File: config.mk
export PLATFORM = ihp-sg13g2
export DESIGN_NAME = ps2_rx_fifo
export DESIGN_NICKNAME = d
export VERILOG_FILES = /design/src/rtl/ps2_rx_fifo.sv
export SDC_FILE = /design/constraint.sdc
export NUM_CORES = 1
export LEC_CHECK = 0
export BUFFER_PORTS_ARGS = -buffer_cell sg13g2_buf_2
export CAP_MARGIN = 40
export CORE_ASPECT_RATIO = 0.7
export CORE_MARGIN = 20
export CORE_UTILIZATION = 57
export CTS_BUF_LIST = sg13g2_buf_8 sg13g2_buf_16
export DETAILED_ROUTE_END_ITERATION = 10
export PLACE_DENSITY = 0.77
export SYNTH_ARGS = -nofsm -noshare
export SYNTH_HDL_FRONTEND = slang
export SYNTH_SLANG_ARGS = --single-unit
export TNS_END_PERCENT = 5
File: constraint.sdc
create_clock -name system_clk -period 1.9 [get_ports system_clk]
set_clock_uncertainty 0.2 [all_clocks]
set_input_delay 0.19 -clock system_clk [delete_from_list [all_inputs] [get_ports system_clk]]
set_output_delay 0.19 -clock system_clk [all_outputs]
set_load 0.01 [all_outputs]
File: src/rtl/ps2_rx_fifo.sv
// PS/2 receive front-end: synchronises the raw PS/2 lines, deserialises
// 11-bit frames, folds E0/F0 prefixes into flags and queues key events
// in a show-ahead FIFO drained with a valid/ready handshake.
// The break flag output is named key_release because "release" is a
// reserved word in SystemVerilog.
module ps2_rx_fifo #(
    parameter int FIFO_DEPTH     = 8,
    parameter int TIMEOUT_CYCLES = 5000
) (
    input  logic       system_clk,
    input  logic       reset,
    input  logic       PS2_clk,
    input  logic       PS2_data,
    output logic [7:0] scan_code,
    output logic       extended,
    output logic       key_release,
    output logic       scan_valid,
    input  logic       scan_ready,
    output logic       frame_error,
    output logic       overflow
);

    localparam int AW   = $clog2(FIFO_DEPTH);
    localparam int WD_W = $clog2(TIMEOUT_CYCLES + 1);
    localparam logic [WD_W-1:0] WD_LIMIT = WD_W'(TIMEOUT_CYCLES);

    typedef enum logic [1:0] {IDLE, DATA, PARITY, STOP} state_t;

    logic            clk_meta, clk_s, clk_d;
    logic            dat_meta, dat_s;
    logic            fall;

    state_t          state;
    logic [2:0]      bit_cnt;
    logic [7:0]      shift_reg;
    logic            parity_bit;
    logic [WD_W-1:0] wd_cnt;
    logic            ext_pend, brk_pend;

    logic            frame_good;
    logic            push_req;
    logic [9:0]      push_entry;

    logic [9:0]      mem [FIFO_DEPTH];
    logic [AW:0]     wr_ptr, rd_ptr;
    logic            full, empty, pop, push_ok;
    logic [9:0]      head;

    // Two-flop synchronisers on both PS/2 lines plus a delayed clock copy for edge detection
    always_ff @(posedge system_clk or negedge reset) begin
        if (!reset) begin
            clk_meta <= 1'b0;
            clk_s    <= 1'b0;
            clk_d    <= 1'b0;
            dat_meta <= 1'b0;
            dat_s    <= 1'b0;
        end else begin
            clk_meta <= PS2_clk;
            clk_s    <= clk_meta;
            clk_d    <= clk_s;
            dat_meta <= PS2_data;
            dat_s    <= dat_meta;
        end
    end

    assign fall = clk_d & ~clk_s;

    // Frame validity and the event entry that a good stop bit would push
    always_comb begin
        frame_good = (^{shift_reg, parity_bit}) & dat_s;
        push_req   = 1'b0;
        push_entry = {ext_pend, brk_pend, shift_reg};
        if ((state == STOP) && fall && frame_good &&
            (shift_reg != 8'hE0) && (shift_reg != 8'hF0)) begin
            push_req = 1'b1;
        end
    end

    // Frame receiver FSM with watchdog, prefix folding and error pulse
    always_ff @(posedge system_clk or negedge reset) begin
        if (!reset) begin
            state       <= IDLE;
            bit_cnt     <= 3'd0;
            shift_reg   <= 8'h00;
            parity_bit  <= 1'b0;
            wd_cnt      <= '0;
            ext_pend    <= 1'b0;
            brk_pend    <= 1'b0;
            frame_error <= 1'b0;
        end else begin
            frame_error <= 1'b0;
            case (state)
                IDLE: begin
                    wd_cnt <= '0;
                    if (fall) begin
                        if (!dat_s) begin
                            state   <= DATA;
                            bit_cnt <= 3'd0;
                        end else begin
                            frame_error <= 1'b1;
                        end
                    end
                end
                default: begin
                    if (fall) begin
                        wd_cnt <= '0;
                        case (state)
                            DATA: begin
                                shift_reg <= {dat_s, shift_reg[7:1]};
                                bit_cnt   <= bit_cnt + 3'd1;
                                if (bit_cnt == 3'd7) begin
                                    state <= PARITY;
                                end
                            end
                            PARITY: begin
                                parity_bit <= dat_s;
                                state      <= STOP;
                            end
                            STOP: begin
                                state <= IDLE;
                                if (frame_good) begin
                                    if (shift_reg == 8'hE0) begin
                                        ext_pend <= 1'b1;
                                    end else if (shift_reg == 8'hF0) begin
                                        brk_pend <= 1'b1;
                                    end else begin
                                        ext_pend <= 1'b0;
                                        brk_pend <= 1'b0;
                                    end
                                end else begin
                                    frame_error <= 1'b1;
                                    ext_pend    <= 1'b0;
                                    brk_pend    <= 1'b0;
                                end
                            end
                            default: state <= IDLE;
                        endcase
                    end else if (wd_cnt == WD_LIMIT) begin
                        frame_error <= 1'b1;
                        ext_pend    <= 1'b0;
                        brk_pend    <= 1'b0;
                        wd_cnt      <= '0;
                        state       <= IDLE;
                    end else begin
                        wd_cnt <= wd_cnt + 1'b1;
                    end
                end
            endcase
        end
    end

    assign empty   = (wr_ptr == rd_ptr);
    assign full    = (wr_ptr[AW] != rd_ptr[AW]) && (wr_ptr[AW-1:0] == rd_ptr[AW-1:0]);
    assign pop     = ~empty & scan_ready;
    assign push_ok = push_req & (~full | pop);

    // FIFO pointers and the overflow pulse for events dropped while full
    always_ff @(posedge system_clk or negedge reset) begin
        if (!reset) begin
            wr_ptr   <= '0;
            rd_ptr   <= '0;
            overflow <= 1'b0;
        end else begin
            overflow <= push_req & full & ~pop;
            if (push_ok) begin
                wr_ptr <= wr_ptr + 1'b1;
            end
            if (pop) begin
                rd_ptr <= rd_ptr + 1'b1;
            end
        end
    end

    // FIFO storage; contents need no reset because the pointers gate visibility
    always_ff @(posedge system_clk) begin
        if (push_ok) begin
            mem[wr_ptr[AW-1:0]] <= push_entry;
        end
    end

    assign head        = mem[rd_ptr[AW-1:0]];
    assign scan_valid  = ~empty;
    assign scan_code   = empty ? 8'h00 : head[7:0];
    assign key_release = empty ? 1'b0  : head[8];
    assign extended    = empty ? 1'b0  : head[9];

endmodule

## Yosys cells after proc, flatten, opt, wreduce, memory -nomap -nowiden

Memories as Yosys holds them, arrays and structs flattened.
Index checks and enable logic that the tools add are counted.

| operators by class | value |
|---|---|
| $add $sub $neg | 4 |
| multiply operators | 0 |
| div/mod/pow operators | 0 |
| $lt $le $gt $ge | 0 |
| eq/ne operators | 18 |
| shifts and indexed selects | 0 |
| muxes and demuxes | 39 |
| bitwise gates (word level) | 12 |
| reductions and logical operators | 15 |

Operators with widths:

| cell | count |
|---|---|
| 13-bit 2-to-1 mux | 3 |
| 1-bit 2-to-1 mux | 23 |
| 8-bit equality test, second input constant | 2 |
| 8-bit inequality test, second input constant | 2 |
| 3-bit 2-to-1 mux | 5 |
| 13-bit by 1-bit adder with 13-bit output, second input constant | 1 |
| 13-bit equality test, second input constant | 1 |
| 2-bit 2-to-1 mux | 6 |
| 4-bit AND reduction | 3 |
| 3-bit AND reduction | 3 |
| 9-bit parity | 1 |
| 4-bit by 1-bit adder with 4-bit output, second input constant | 2 |
| 8-bit 2-to-1 mux | 1 |
| 4-bit inequality test, second input constant | 2 |
| 1-bit bitwise AND | 6 |
| 1-bit logical AND | 5 |
| 1-bit inverter | 5 |
| 2-bit equality test, second input constant | 2 |
| 4-bit equality test | 1 |
| 2-bit inequality test, second input constant | 2 |
| 2-bit one-hot mux with 2 select lines | 1 |
| 2-bit nonzero test | 2 |
| 3-bit by 1-bit adder with 3-bit output, second input constant | 1 |
| 3-bit equality test | 1 |
| 7 further kinds | 7 |

| word-level totals | value |
|---|---|
| register bits after elaboration | 44 |
| bits in latches | 0 |
| memory bits (writable) | 80 |
| memory bits (read-only) | 0 |
| input port bits | 5 |
| output and inout bits | 13 |
| logic and storage cells | 105 |
| memories | 1 |

Memories:

| name | depth | width | rd ports | clocked after memory_dff | write ports | RTL line | source |
|---|---|---|---|---|---|---|---|
| mem | 8 | 10 | 1 | 0 | 1 | 44 | `logic [9:0] mem [FIFO_DEPTH];` |

## Depth between registers and ports, before layout

Gate-level depths: netlist (run 1).

| logic depth | value |
|---|---|
| word-level depth | 10 |
| depth in mapped cells | 9 |
| gate-level depth less buffers | 6 |

## Worst setup path after synthesis (run 1)

No wires, ideal clock.

| timing path | value |
|---|---|
| path type | register to register |
| start | register shift_reg[3] |
| end | memory mem[3][4] |
| arrival time | 1285 ps |
| slack | 293 ps |
| stages on the path, launching flop included | 9 |
| path buffers | 2 |
| clock period less this slack | 1607 ps |
| path through | dfrbpq_1 -> xnor2_1 -> xnor2_1 -> xnor2_1 -> xnor2_1 -> buf_8 -> nor4_2 -> buf_8 -> mux2_1 |

| on the way | value |
|---|---|
| word-level cells in the longest chain between the ends | 9 |

Ends and longest elaborated chain:

| what | RTL line | source |
|---|---|---|
| start: declaration | 35 | `logic [7:0] shift_reg;` |
| start signal: assignment | 109 | `shift_reg <= {dat_s, shift_reg[7:1]};` |
| 9-bit parity | 70 | `frame_good = (^{shift_reg, parity_bit}) & dat_s;` |
| 1-bit bitwise AND | 70 |  |
| 1-bit logical AND (2 in a row) | 73 | `if ((state == STOP) && fall && frame_good &&` |
| 1-bit logical AND * | 74 | `(shift_reg != 8'hE0) && (shift_reg != 8'hF0)) begin` |
| 1-bit 2-to-1 mux * | 73 |  |
| 1-bit bitwise AND * | 155 | `assign push_ok = push_req & (~full \| pop);` |
| 1-bit 2-to-1 mux * | 176 | `if (push_ok) begin` |
| 1-bit 2-to-1 mux (not written as such) * | 177 | `mem[wr_ptr[AW-1:0]] <= push_entry;` |
| end: declaration | 44 |  |

Mark *: on every way between the ends. The rest lies on a longest branch, timed or not.

## Final worst setup path (run 1)

| timing path | value |
|---|---|
| start | register wr_ptr[2] |
| end | output port scan_code[3] |

| on the way | value |
|---|---|
| word-level cells in the longest chain between the ends | 2 |

Ends and longest elaborated chain:

| what | RTL line | source |
|---|---|---|
| start: declaration | 45 | `logic [AW:0] wr_ptr, rd_ptr;` |
| start signal: assignment | 166 | `wr_ptr <= wr_ptr + 1'b1;` |
| 4-bit equality test | 152 | `assign empty = (wr_ptr == rd_ptr);` |
| 8-bit 2-to-1 mux | 183 | `assign scan_code = empty ? 8'h00 : head[7:0];` |
| end: declaration | 14 | `output logic [7:0] scan_code,` |

No other way between the ends.

==> qor.csv, run 1 <==
stage,metric,value,unit
timing,worst hold margin,0.0243,ns
clocking,CTS H-Tree Depth,5,
power_and_ir_drop,cell area power density,676,nW/um^2
final_layout,utilization after layout,0.732,
timing,fin crit share,0.950,
worst_setup_path,crit end category,output pin,
synth,Unique masters post-synth,31,
global_route,vias in the first global route,4079,
global_route,first-pass GRT wire length,27900,um
synth,synth top area cells,"dfrbpq_1 (57%), mux2_1 (15%), mux4_1 (7.2%), nand2_1 (2.6%), xnor2_1 (2.5%)",
clocking,clock buffer count from CTS,49,
synth,Synth Area per Inst,23.7,sq um
route,First DRT Iteration DRCs,144,
power_and_ir_drop,P_leak,0.403,uW
timing,Least-Margin Pin Slew,0.272,ns
synth,synthesized instance count,450,
timing,RSZ-0062 raised after global routing,true,
route,DR WL Metal3,8170,um
final_layout,filler instances,702,
floorplanning,Starting Density,0.597,
synth,number of synthesized register bits,124,
timing,Max Slew Vio Count,0,
final_layout,nets@finish,624,
synth,Synth top cells by count,"dfrbpq_1 (124), mux2_1 (87), nand2_1 (38)",
floorplanning,Ports,18,
synth,"area leader, netlist",dfrbpq_1,
final_layout,max reg flops,80,
final_layout,design area,13100,sq um
synth,sequential area share after synthesis,0.571,
timing,Worst slew margin,0.892,
synth,most common cell in the netlist,dfrbpq_1,
worst_hold_path,worst min-delay path class,flip-flop to flip-flop,
route,drt wl/cell,28.4,um
worst_setup_path,CP Class,flip-flop to output pin,
power_and_ir_drop,VDD IR max,6.69,mV
final_layout,Area Growth Syn to Fin,22.7,%
worst_hold_path,Worst Hold Depth,0,
global_route,largest net degree at the start of global routing,17,
clocking,CTS Buffer Depth,3,
status,status,"finished, violations left",
floorplanning,Die Ht,154,um
final_layout,Multi-input gate area,4080,sq um
global_route,all-layer global routing usage,0.0780,
timing,"Setup violations, final",0,
status,violated checks,fanout limit,
clocking,Post-CTS Setup Bufs,0,
floorplanning,Die ar.,31400,sq um
route,DR WL Metal4,385,um
worst_setup_path,CP top delay family,simple AND/OR/NAND/NOR gates,
worst_hold_path,Hold Path End,clk_d,
worst_hold_path,worst hold start,clk_s,
route,Vias per Instance,5.92,
floorplanning,number of placement rows,29,
synth,dominant synthesized flop cell,dfrbpq_1,
worst_setup_path,FF-to-FF Start,shift_reg[3],
clocking,clock root buffer,buf_8,
route,First-pass DRT Iterations,4,
synth,Netlist Area Pre-Place,10600,sq um
worst_setup_path,R2R depth,8,
timing,max-fanout violation count,1,
final_layout,post-route non-filler standard cell count,621,
worst_setup_path,max incr delay on CP,0.25,ns
synth,top cell type's share of synthesized area,0.571,
placed_design,DP Cell Count,562,
placed_design,GPL Wtd Cong,0.482,
route,Routed WL,17700,um
route,routed vias,3674,
route,WL Metal2,9070,um
final_layout,FF/Latch Area,6070,sq um
clocking,TritonCTS clock tree,built,
worst_setup_path,type of origin of the critical path,flip-flop,
worst_setup_path,critical path's most frequent cell,buf_2,
worst_setup_path,R2R Setup Slk,0.12,ns
final_layout,antenna cell count,0,
worst_setup_path,Buffers & Inverters on Critical Path,2,
placed_design,port bufs,17,
floorplanning,well tap count,0,
route,DR DRC count,0,
worst_setup_path,Worst Path Arrival,1.41,ns
timing,Final Hold Viols,0,
timing,Max Freq,0.554,GHz
floorplanning,CORE AREA,17800,sq um
clocking,Sink Count,124,
global_route,initial antenna violation count,0,
clocking,clk slew on worst S/H paths,0.02,ns
worst_setup_path,"Data required, critical path",1.51,ns
placed_design,post-place instance area,11400,sq um
worst_setup_path,reg2reg end,mem[2][0],
clocking,worst skew pair latency,0.37,ns
final_layout,share of layout cells above drive strength 1,0.150,
worst_setup_path,slowest CP cell,dfrbpq_1,
synth,Yosys warning count,1,
global_route,global route overflow,0,
route,Detail Route Antenna Nets,0,
placed_design,post-DP HPWL,12100,um
floorplanning,Die W,203,um
worst_setup_path,worst-path maximum fanout,8,
timing,min Tclk post-route,1.80,ns
worst_setup_path,crit path cell chain,xor2_1 > nor3_1 > and2_2 > buf_2 > a21oi_1 > buf_2,
run,Max-cap violations,0,
==> through the flow <==
stage	setup slack [ns]	total power, uW	setup TNS [ns]
floorplan	0.293	5110	0
global placement	0.0956	5290	0
detailed placement	0.0751	5320	0
CTS	0.00111	8820	0
global route	-0.0321	9100	-0.0321
finish	0.0952	8830	0
==> cell usage in the layout, fill, tap and decap left out, types with 2 or more instances in the layout <==
cell | netlist | layout
dfrbpq_1 | 124 | 124
mux2_1 | 87 | 87
tiehi | 1 | 80
nand2_1 | 38 | 38
buf_1 | 23 | 37
buf_8 | 6 | 34
buf_2 | 5 | 27
nor2_1 | 23 | 23
mux4_1 | 20 | 20
xnor2_1 | 18 | 18
inv_1 | 13 | 17
buf_16 | 0 | 16
xor2_1 | 14 | 14
o21ai_1 | 13 | 13
a21oi_1 | 10 | 10
nor4_2 | 8 | 8
nor3_1 | 6 | 6
nand3_1 | 6 | 6
dlygate4sd3_1 | 0 | 6
buf_4 | 4 | 6
nand2b_1 | 5 | 5
or2_1 | 4 | 4
a22oi_1 | 4 | 4
nor4_1 | 3 | 3
or4_1 | 3 | 3
and2_1 | 4 | 3
nand3b_1 | 2 | 2
==> timing repair <==
item,CTS,global route
endpoints found under the hold margin,15,0
hold buffers,6,0
gates resized for setup,4,9
setup endpoints to repair,9,33
==> report_power, final <==
part	switching (uW)	internal, uW
clock network	998	2500
registers	115	3750
logic	722	747
==> worst max-delay path by stage <==
stage	from	to	cells past startpoint
floorplan	shift_reg[3]	mem[3][4]	8
global placement	shift_reg[0]	mem[6][4]	8
detailed placement	shift_reg[2]	mem[6][5]	8
CTS	rd_ptr[0]	scan_code[3]	6
global route	rd_ptr[2]	scan_code[3]	6
finish	wr_ptr[2]	scan_code[3]	6
==> cells by family (layout without fill, tap and decap cells) <==
| kind of cell | count (synthesis) | after routing | synth area share |
|---|---|---|---|
| XOR/XNOR | 32 | 32 | 0.0436 |
| other | 1 | 80 | 0.000682 |
| buffers and inverters | 51 | 143 | 0.0453 |
| AND/OR/NAND/NOR | 106 | 106 | 0.0936 |
| AO/OA/AOI/OAI | 29 | 29 | 0.0262 |
| flip-flops | 124 | 124 | 0.571 |
| multiplexers | 107 | 107 | 0.220 |
==> layout make-up <==
cell class | count | area share
Clock buffer | 49 | 0.115
Clock inverter | 4 | 0.00167
Inverter | 13 | 0.00542
Multi-Input combinational cell | 274 | 0.313
Sequential cell | 124 | 0.465
Tie cell | 80 | 0.0445
Timing Repair Buffer | 77 | 0.0553
==> metal layers <==
metal,track usage,vias to the layer above,share of wire
Metal1,-,1956,-
Metal2,0.186,1655,0.51
Metal3,0.132,61,0.46
Metal4,0,2,0.022
Metal5,0,-,0.0024
Note: power is estimated with default switching activity, not from simulation.
==> inputs of run 2 (changes only) <==
- ABC_CLOCK_PERIOD_IN_PS: unset -> 1530
- CORE_UTILIZATION: 57 -> 55
- PLACE_DENSITY: 0.77 -> 0.78
- SLEW_MARGIN: unset -> 20
- clock period: 1.9 -> 1.53 ns (I/O delays scaled with it)
==> run 2 against run 1 <==
  * The flow finishes with violations (fanout limit, setup timing)
  * Die area increased by 2.8%
  * Clock-buffer cell count did not move
  * Power is 31% higher
  * Worst setup slack worse by 0.28 ns
  * Design area is 5.6% higher
  * Critical path depth rose by 3
  * Final cell count grew 5.0%
  * Critical endpoint is now mem[0][9]
  * Largest power group unchanged
==> qor.csv, run 2 (synthesis results as in run 1) <==
stage,metric,value,unit,change
global_route,initial antenna violation count,0,,unchanged
worst_setup_path,R2R depth,9,,+1
clocking,clock buffer count from CTS,49,,unchanged
worst_setup_path,reg2reg end,mem[0][9],,
placed_design,pre-CTS WS,-0.139,ns,-0.215 ns
power_and_ir_drop,Comb pwr share,0.214,,+0.048
floorplanning,Starting Density,0.565,,-0.0316
worst_setup_path,critical path's most frequent cell,xnor2_1,,
timing,Least-Margin Pin Slew,0.286,ns,+0.0147 ns
final_layout,share of layout cells above drive strength 1,0.230,,+0.0803
global_route,first-pass GRT wire length,28900,um,+3.5%
run,Max-cap violations,0,,unchanged
global_route,vias in the first global route,4186,,+2.6%
power_and_ir_drop,P_leak,0.440,uW,+9.2%
final_layout,max reg flops,80,,unchanged
power_and_ir_drop,total power,11600,uW,+31%
worst_setup_path,"Data required, critical path",1.57,ns,+0.06 ns
timing,"Setup violations, final",91,,+91
placed_design,post-place instance area,11600,sq um,+2.4%
power_and_ir_drop,switch share,0.213,,+0.00476
worst_setup_path,Worst Path Arrival,1.76,ns,+0.35 ns
power_and_ir_drop,Int Pwr,9140,uW,+31%
placed_design,post-DP HPWL,12500,um,+3.9%
final_layout,utilization after layout,0.732,,about the same
worst_setup_path,R2R Setup Slk,-0.18,ns,-0.30 ns
floorplanning,number of placement rows,30,,+3.4%
power_and_ir_drop,switching power,2470,uW,+35%
timing,Worst slew margin,0.886,,-0.00588
floorplanning,Ports,18,,unchanged
final_layout,nets@finish,655,,+5.0%
worst_hold_path,worst min-delay path class,flip-flop to flip-flop,,
placed_design,port bufs,17,,unchanged
route,DR DRC count,0,,unchanged
timing,min Tclk post-route,1.71,ns,
route,drt wl/cell,28.6,um,+0.58%
timing,Max Freq,0.584,GHz,
worst_setup_path,max incr delay on CP,0.19,ns,-0.06 ns
clocking,worst skew pair latency,0.37,ns,about the same
worst_hold_path,Hold Path End,clk_d,,
floorplanning,Die ar.,32300,sq um,+2.8%
power_and_ir_drop,Reg power frac,0.412,,-0.026
final_layout,design area,13800,sq um,+5.6%
final_layout,filler instances,710,,+1.1%
worst_setup_path,type of origin of the critical path,flip-flop,,
timing,max-fanout violation count,1,,unchanged
power_and_ir_drop,Clk pwr share,0.374,,-0.022
clocking,clk slew on worst S/H paths,0.02,ns,about the same
route,First DRT Iteration DRCs,154,,+6.9%
worst_setup_path,Buffers & Inverters on Critical Path,3,,+1
floorplanning,Die W,206,um,+1.4%
route,Vias per Instance,5.93,,+0.27%
clocking,clock root buffer,buf_8,,
timing,fin crit share,1.12,,
worst_setup_path,CP top delay family,XOR/XNOR gates,,
worst_hold_path,worst hold start,clk_s,,
final_layout,FF/Latch Area,6090,sq um,+0.27%
final_layout,antenna cell count,0,,unchanged
route,Routed WL,18700,um,+5.6%
worst_setup_path,crit end category,flip-flop,,
clocking,CTS Buffer Depth,3,,unchanged
clocking,Sink Count,124,,unchanged
route,Detail Route Antenna Nets,0,,unchanged
status,violated checks,"fanout limit, setup timing",,
worst_hold_path,Worst Hold Depth,0,,unchanged
floorplanning,well tap count,0,,unchanged
global_route,largest net degree at the start of global routing,17,,unchanged
final_layout,most frequent cells in the layout,"dfrbpq_1 (115), mux2_1 (87), tiehi (80)",,
global_route,all-layer global routing usage,0.0804,,+0.00233
final_layout,post-route non-filler standard cell count,652,,+5.0%
placed_design,DP Cell Count,582,,+3.6%
final_layout,Area Growth Syn to Fin,29.6,%,
clocking,CTS H-Tree Depth,5,,unchanged
worst_setup_path,worst-path maximum fanout,8,,unchanged
floorplanning,CORE AREA,18800,sq um,+5.6%
floorplanning,Die Ht,156,um,+1.3%
worst_setup_path,slowest CP cell,dfrbpq_2,,
clocking,TritonCTS clock tree,built,,
timing,RSZ-0062 raised after global routing,true,,
status,status,"finished, violations left",,
route,routed vias,3868,,+5.3%
final_layout,"most common cell after layout, fill and taps aside",dfrbpq_1,,
timing,Max Slew Vio Count,0,,unchanged
route,First-pass DRT Iterations,6,,+2
power_and_ir_drop,cell area power density,842,nW/um^2,+24%
worst_setup_path,crit path cell chain,xnor2_1 > xnor2_1 > xnor2_1 > xnor2_1 > buf_8 > buf_1 > nor4_2 > buf_2 > mux2_1,,
timing,setup ws final,-0.183,ns,-0.278 ns
placed_design,GPL Wtd Cong,0.478,,-0.97%
worst_setup_path,CP Class,flip-flop to flip-flop,,
worst_setup_path,FF-to-FF Start,shift_reg[3],,
timing,Final Hold Viols,0,,unchanged
global_route,global route overflow,0,,unchanged
power_and_ir_drop,VDD IR max,8.00,mV,+20%
final_layout,Multi-input gate area,4200,sq um,+2.8%
run 2: cell types whose count changed in the layout (fill, tap and decap cells not counted), moves of 10 or more:
cell / change
buf_8: +18
nand2_1: -12
nand2_2: +12
a21oi_1: -10
a21oi_2: +10
buf_1: +10
run 2: cell type report:
type | instances | share of cell area
clock inverter | 4 | 0.00158
tie | 80 | 0.0421
sequential | 124 | 0.442
multi-input combinational | 274 | 0.304
clock buffer | 49 | 0.109
timing repair buffer | 108 | 0.0956
inverter | 13 | 0.00566
run 2: worst max-delay path by stage:
| stage | cells after the start | startpoint | endpoint |
|---|---|---|---|
| 2_1_floorplan | 8 | shift_reg[2] | mem[3][4] |
| 3_3_place_gp | 8 | shift_reg[0] | mem[5][6] |
| 3_5_place_dp | 8 | shift_reg[2] | mem[6][3] |
| 4_1_cts | 8 | shift_reg[0] | mem[5][6] |
| 5_1_grt | 9 | shift_reg[3] | mem[0][9] |
| 6_report | 9 | shift_reg[3] | mem[0][9] |
run 2: per-layer routing:
metal	up-vias	GRT usage	wire, um
Metal5	-	0	0
Metal4	0	0	372
Metal3	66	0.133	8620
Metal2	1786	0.195	9660
Metal1	2016	-	-
run 2: what timing repair did:
item,4_1_cts,5_1_grt
hold endpoints to repair,22,0
pin swaps,9,14
gates resized for setup,48,31
hold buffers,6,0
setup buffers,4,7
endpoints found under the setup margin,92,95
run 2: power groups by stage:
stage	Sequential, uW	Clock [uW]	Combinational [uW]
floorplan	4760	0	1580
global placement	4780	0	1870
detailed placement	4790	0	1920
CTS	4770	4360	2200
global route	4790	4530	2610
finish	4780	4340	2490
run 2: worst register-to-register path: stages, from the launching register on:
cell	delay (ns)
dfrbpq_2	0.19
xnor2_1	0.11
xnor2_1	0.11
xnor2_1	0.11
xnor2_1	0.14
buf_8	0.11
buf_1	0.09
nor4_2	0.18
buf_2	0.18
mux2_1	0.19
run 2: metrics by stage:
stage                     hold WS (ns)  setup TNS (ns)
after floorplan                -0.0164          -0.672
after global placement         -0.0151           -3.56
after detailed placement       -0.0133           -5.14
after CTS                       0.0318           -4.45
after global routing            0.0247          -13.44
final                           0.0304           -7.22
==> inputs of run 3 (changes only) <==
- CORE_MARGIN: 20 -> 35
- REMOVE_ABC_BUFFERS: unset -> 1
==> run 3 against run 2 <==
  * The run still ends with fanout limit, setup timing unresolved
  * Clock power is essentially flat
  * Die area grew 37%
  * Clock-buffer cell count is the same
  * Worst hold slack lost 0.0030 ns
  * Power shrank 1.4%
  * Sequential cell count is the same
  * Routed wire length shrank 1.7%
  * Via count shrank 1.3%
  * Largest cell class unchanged
==> qor.csv, run 3 (synthesis results as in run 1) <==
stage,metric,value,unit,change
timing,"Setup violations, final",83,,-8.8%
route,DR DRC count,0,,unchanged
worst_setup_path,CP top delay family,XOR/XNOR gates,,
placed_design,post-DP HPWL,12500,um,-0.51%
clocking,clock buffer count from CTS,49,,unchanged
worst_setup_path,type of origin of the critical path,flip-flop,,
timing,RSZ-0062 raised after global routing,true,,
clocking,CTS H-Tree Depth,5,,unchanged
global_route,vias in the first global route,4146,,-0.96%
timing,max-fanout violation count,1,,unchanged
route,routed vias,3819,,-1.3%
floorplanning,CORE AREA,18800,sq um,unchanged
worst_setup_path,Worst Path Arrival,1.69,ns,-0.07 ns
route,drt wl/cell,28.3,um,-1.1%
timing,min Tclk post-route,1.64,ns,-0.0701 ns
floorplanning,well tap count,0,,unchanged
power_and_ir_drop,Comb pwr share,0.205,,-0.009
power_and_ir_drop,switch share,0.209,,-0.00338
final_layout,most frequent cells in the layout,"dfrbpq_1 (118), mux2_1 (87), tiehi (80)",,
route,First DRT Iteration DRCs,148,,-3.9%
run,Max-cap violations,0,,unchanged
status,status,"finished, violations left",,
final_layout,filler instances,742,,+4.5%
final_layout,post-route non-filler standard cell count,648,,-0.61%
power_and_ir_drop,switching power,2400,uW,-2.9%
floorplanning,Die W,236,um,+15%
timing,setup ws final,-0.113,ns,+0.0701 ns
route,Routed WL,18300,um,-1.7%
clocking,clock root buffer,buf_8,,
global_route,all-layer global routing usage,0.0575,,-0.0229
power_and_ir_drop,Reg power frac,0.418,,+0.006
final_layout,antenna cell count,0,,unchanged
global_route,first-pass GRT wire length,29000,um,+0.45%
global_route,initial antenna violation count,0,,unchanged
worst_setup_path,crit end category,flip-flop,,
clocking,TritonCTS clock tree,built,,
placed_design,pre-CTS WS,-0.0986,ns,+0.0408 ns
status,violated checks,"fanout limit, setup timing",,
timing,Max Slew Vio Count,0,,unchanged
worst_setup_path,slowest CP cell,nor4_2,,
placed_design,DP Cell Count,583,,+0.17%
floorplanning,Die ar.,44000,sq um,+37%
floorplanning,number of placement rows,30,,unchanged
floorplanning,Ports,18,,unchanged
final_layout,nets@finish,651,,-0.61%
timing,Worst slew margin,0.902,,+0.0163
power_and_ir_drop,cell area power density,833,nW/um^2,-1.0%
final_layout,utilization after layout,0.730,,-0.00279
power_and_ir_drop,Clk pwr share,0.377,,+0.003
final_layout,Area Growth Syn to Fin,29.1,%,
worst_setup_path,critical path's most frequent cell,xnor2_1,,
clocking,worst skew pair latency,0.36,ns,about the same
route,Detail Route Antenna Nets,0,,unchanged
power_and_ir_drop,Int Pwr,9050,uW,-0.95%
power_and_ir_drop,P_leak,0.438,uW,-0.50%
worst_setup_path,Buffers & Inverters on Critical Path,2,,-1
clocking,Sink Count,124,,unchanged
floorplanning,Starting Density,0.565,,unchanged
placed_design,port bufs,17,,unchanged
timing,Final Hold Viols,0,,unchanged
worst_setup_path,worst-path maximum fanout,8,,unchanged
final_layout,max reg flops,80,,unchanged
route,Vias per Instance,5.89,,-0.66%
timing,Least-Margin Pin Slew,0.246,ns,-0.0408 ns
final_layout,design area,13700,sq um,-0.38%
final_layout,"most common cell after layout, fill and taps aside",dfrbpq_1,,
worst_setup_path,crit path cell chain,xnor2_1 > xnor2_1 > xnor2_1 > xnor2_1 > buf_8 > nor4_2 > buf_2 > mux2_1,,
clocking,clk slew on worst S/H paths,0.02,ns,about the same
floorplanning,Die Ht,186,um,+19%
final_layout,share of layout cells above drive strength 1,0.230,,about the same
worst_setup_path,CP Class,flip-flop to flip-flop,,
placed_design,post-place instance area,11700,sq um,+0.31%
timing,fin crit share,1.07,,-0.0458
global_route,largest net degree at the start of global routing,17,,unchanged
worst_setup_path,max incr delay on CP,0.21,ns,+0.02 ns
global_route,global route overflow,0,,unchanged
clocking,CTS Buffer Depth,3,,unchanged
placed_design,GPL Wtd Cong,0.476,,-0.36%
worst_setup_path,"Data required, critical path",1.57,ns,about the same
route,First-pass DRT Iterations,4,,-2
worst_hold_path,worst min-delay path class,flip-flop to flip-flop,,
timing,Max Freq,0.609,GHz,+4.3%
power_and_ir_drop,VDD IR max,11.4,mV,+43%
run 3: cell count changes in the layout (fill, tap and decap cells not counted), sizes merged:
cell,before,now
buf,151,147
run 3: layout make-up:
type / count / area (sq um) / area share
clock inverter: 4 / 21.8 / 0.00158
clock buffer: 49 / 1500 / 0.109
timing repair buffer: 104 / 1260 / 0.0914
inverter: 13 / 76.2 / 0.00555
tie: 80 / 581 / 0.0423
sequential: 124 / 6090 / 0.443
multi-input combinational: 274 / 4220 / 0.307
run 3: metal layers:
metal,wire length (um),vias up,global-route usage
Metal5,0,-,0
Metal4,281,0,0
Metal3,8180,55,0.0951
Metal2,9880,1750,0.139
Metal1,-,2014,-
run 3: path summary, 6_finish.rpt:
check                        startpoint            to  slack (ns)  cells past startpoint
max in group asynchronous         reset  shift_reg[4]        0.54                      4
min                               clk_s         clk_d        0.03                      0
max reg2reg                shift_reg[0]     mem[3][2]       -0.11                      8
max                        shift_reg[0]     mem[3][2]       -0.11                      8
min reg2reg                       clk_s         clk_d        0.03                      0
min in group asynchronous         reset     wd_cnt[2]        0.18                      2
run 3: power by group through the flow:
stage	clock, uW	combinational (uW)	sequential [uW]
after global routing	4500	2480	4810
after CTS	4330	2260	4780
final	4320	2340	4790
after floorplan	0	1090	5010
after global placement	0	1880	4790
after detailed placement	0	1890	4800
run 3: what timing repair did:
| item | 4_1_cts | 5_1_grt |
|---|---|---|
| resized for setup | 59 | 13 |
| endpoints found under the setup margin | 92 | 100 |
| pin swaps | 24 | 16 |
| gates cloned | 0 | 0 |
| hold buffers | 6 | 0 |
| setup buffers | 1 | 5 |
| hold endpoints to repair | 11 | 0 |
run 3: worst reg2reg max path, stage by stage (launching register included):
cell      delay [ns]
dfrbpq_2        0.19
xnor2_1         0.12
xnor2_1         0.11
xnor2_1         0.11
xnor2_1         0.14
buf_8           0.12
nor4_2          0.21
buf_2           0.16
mux2_1          0.17
run 3: stage by stage:
step	hold slack [ns]	total power [uW]	TNS, ns
global placement	-0.0150	6670	-3.78
finish	0.0274	11400	-6.15
floorplan	-0.0164	6100	-78.77
detailed placement	-0.0152	6690	-5.52
global route	0.0344	11800	-10.98
CTS	0.0317	11400	-5.22
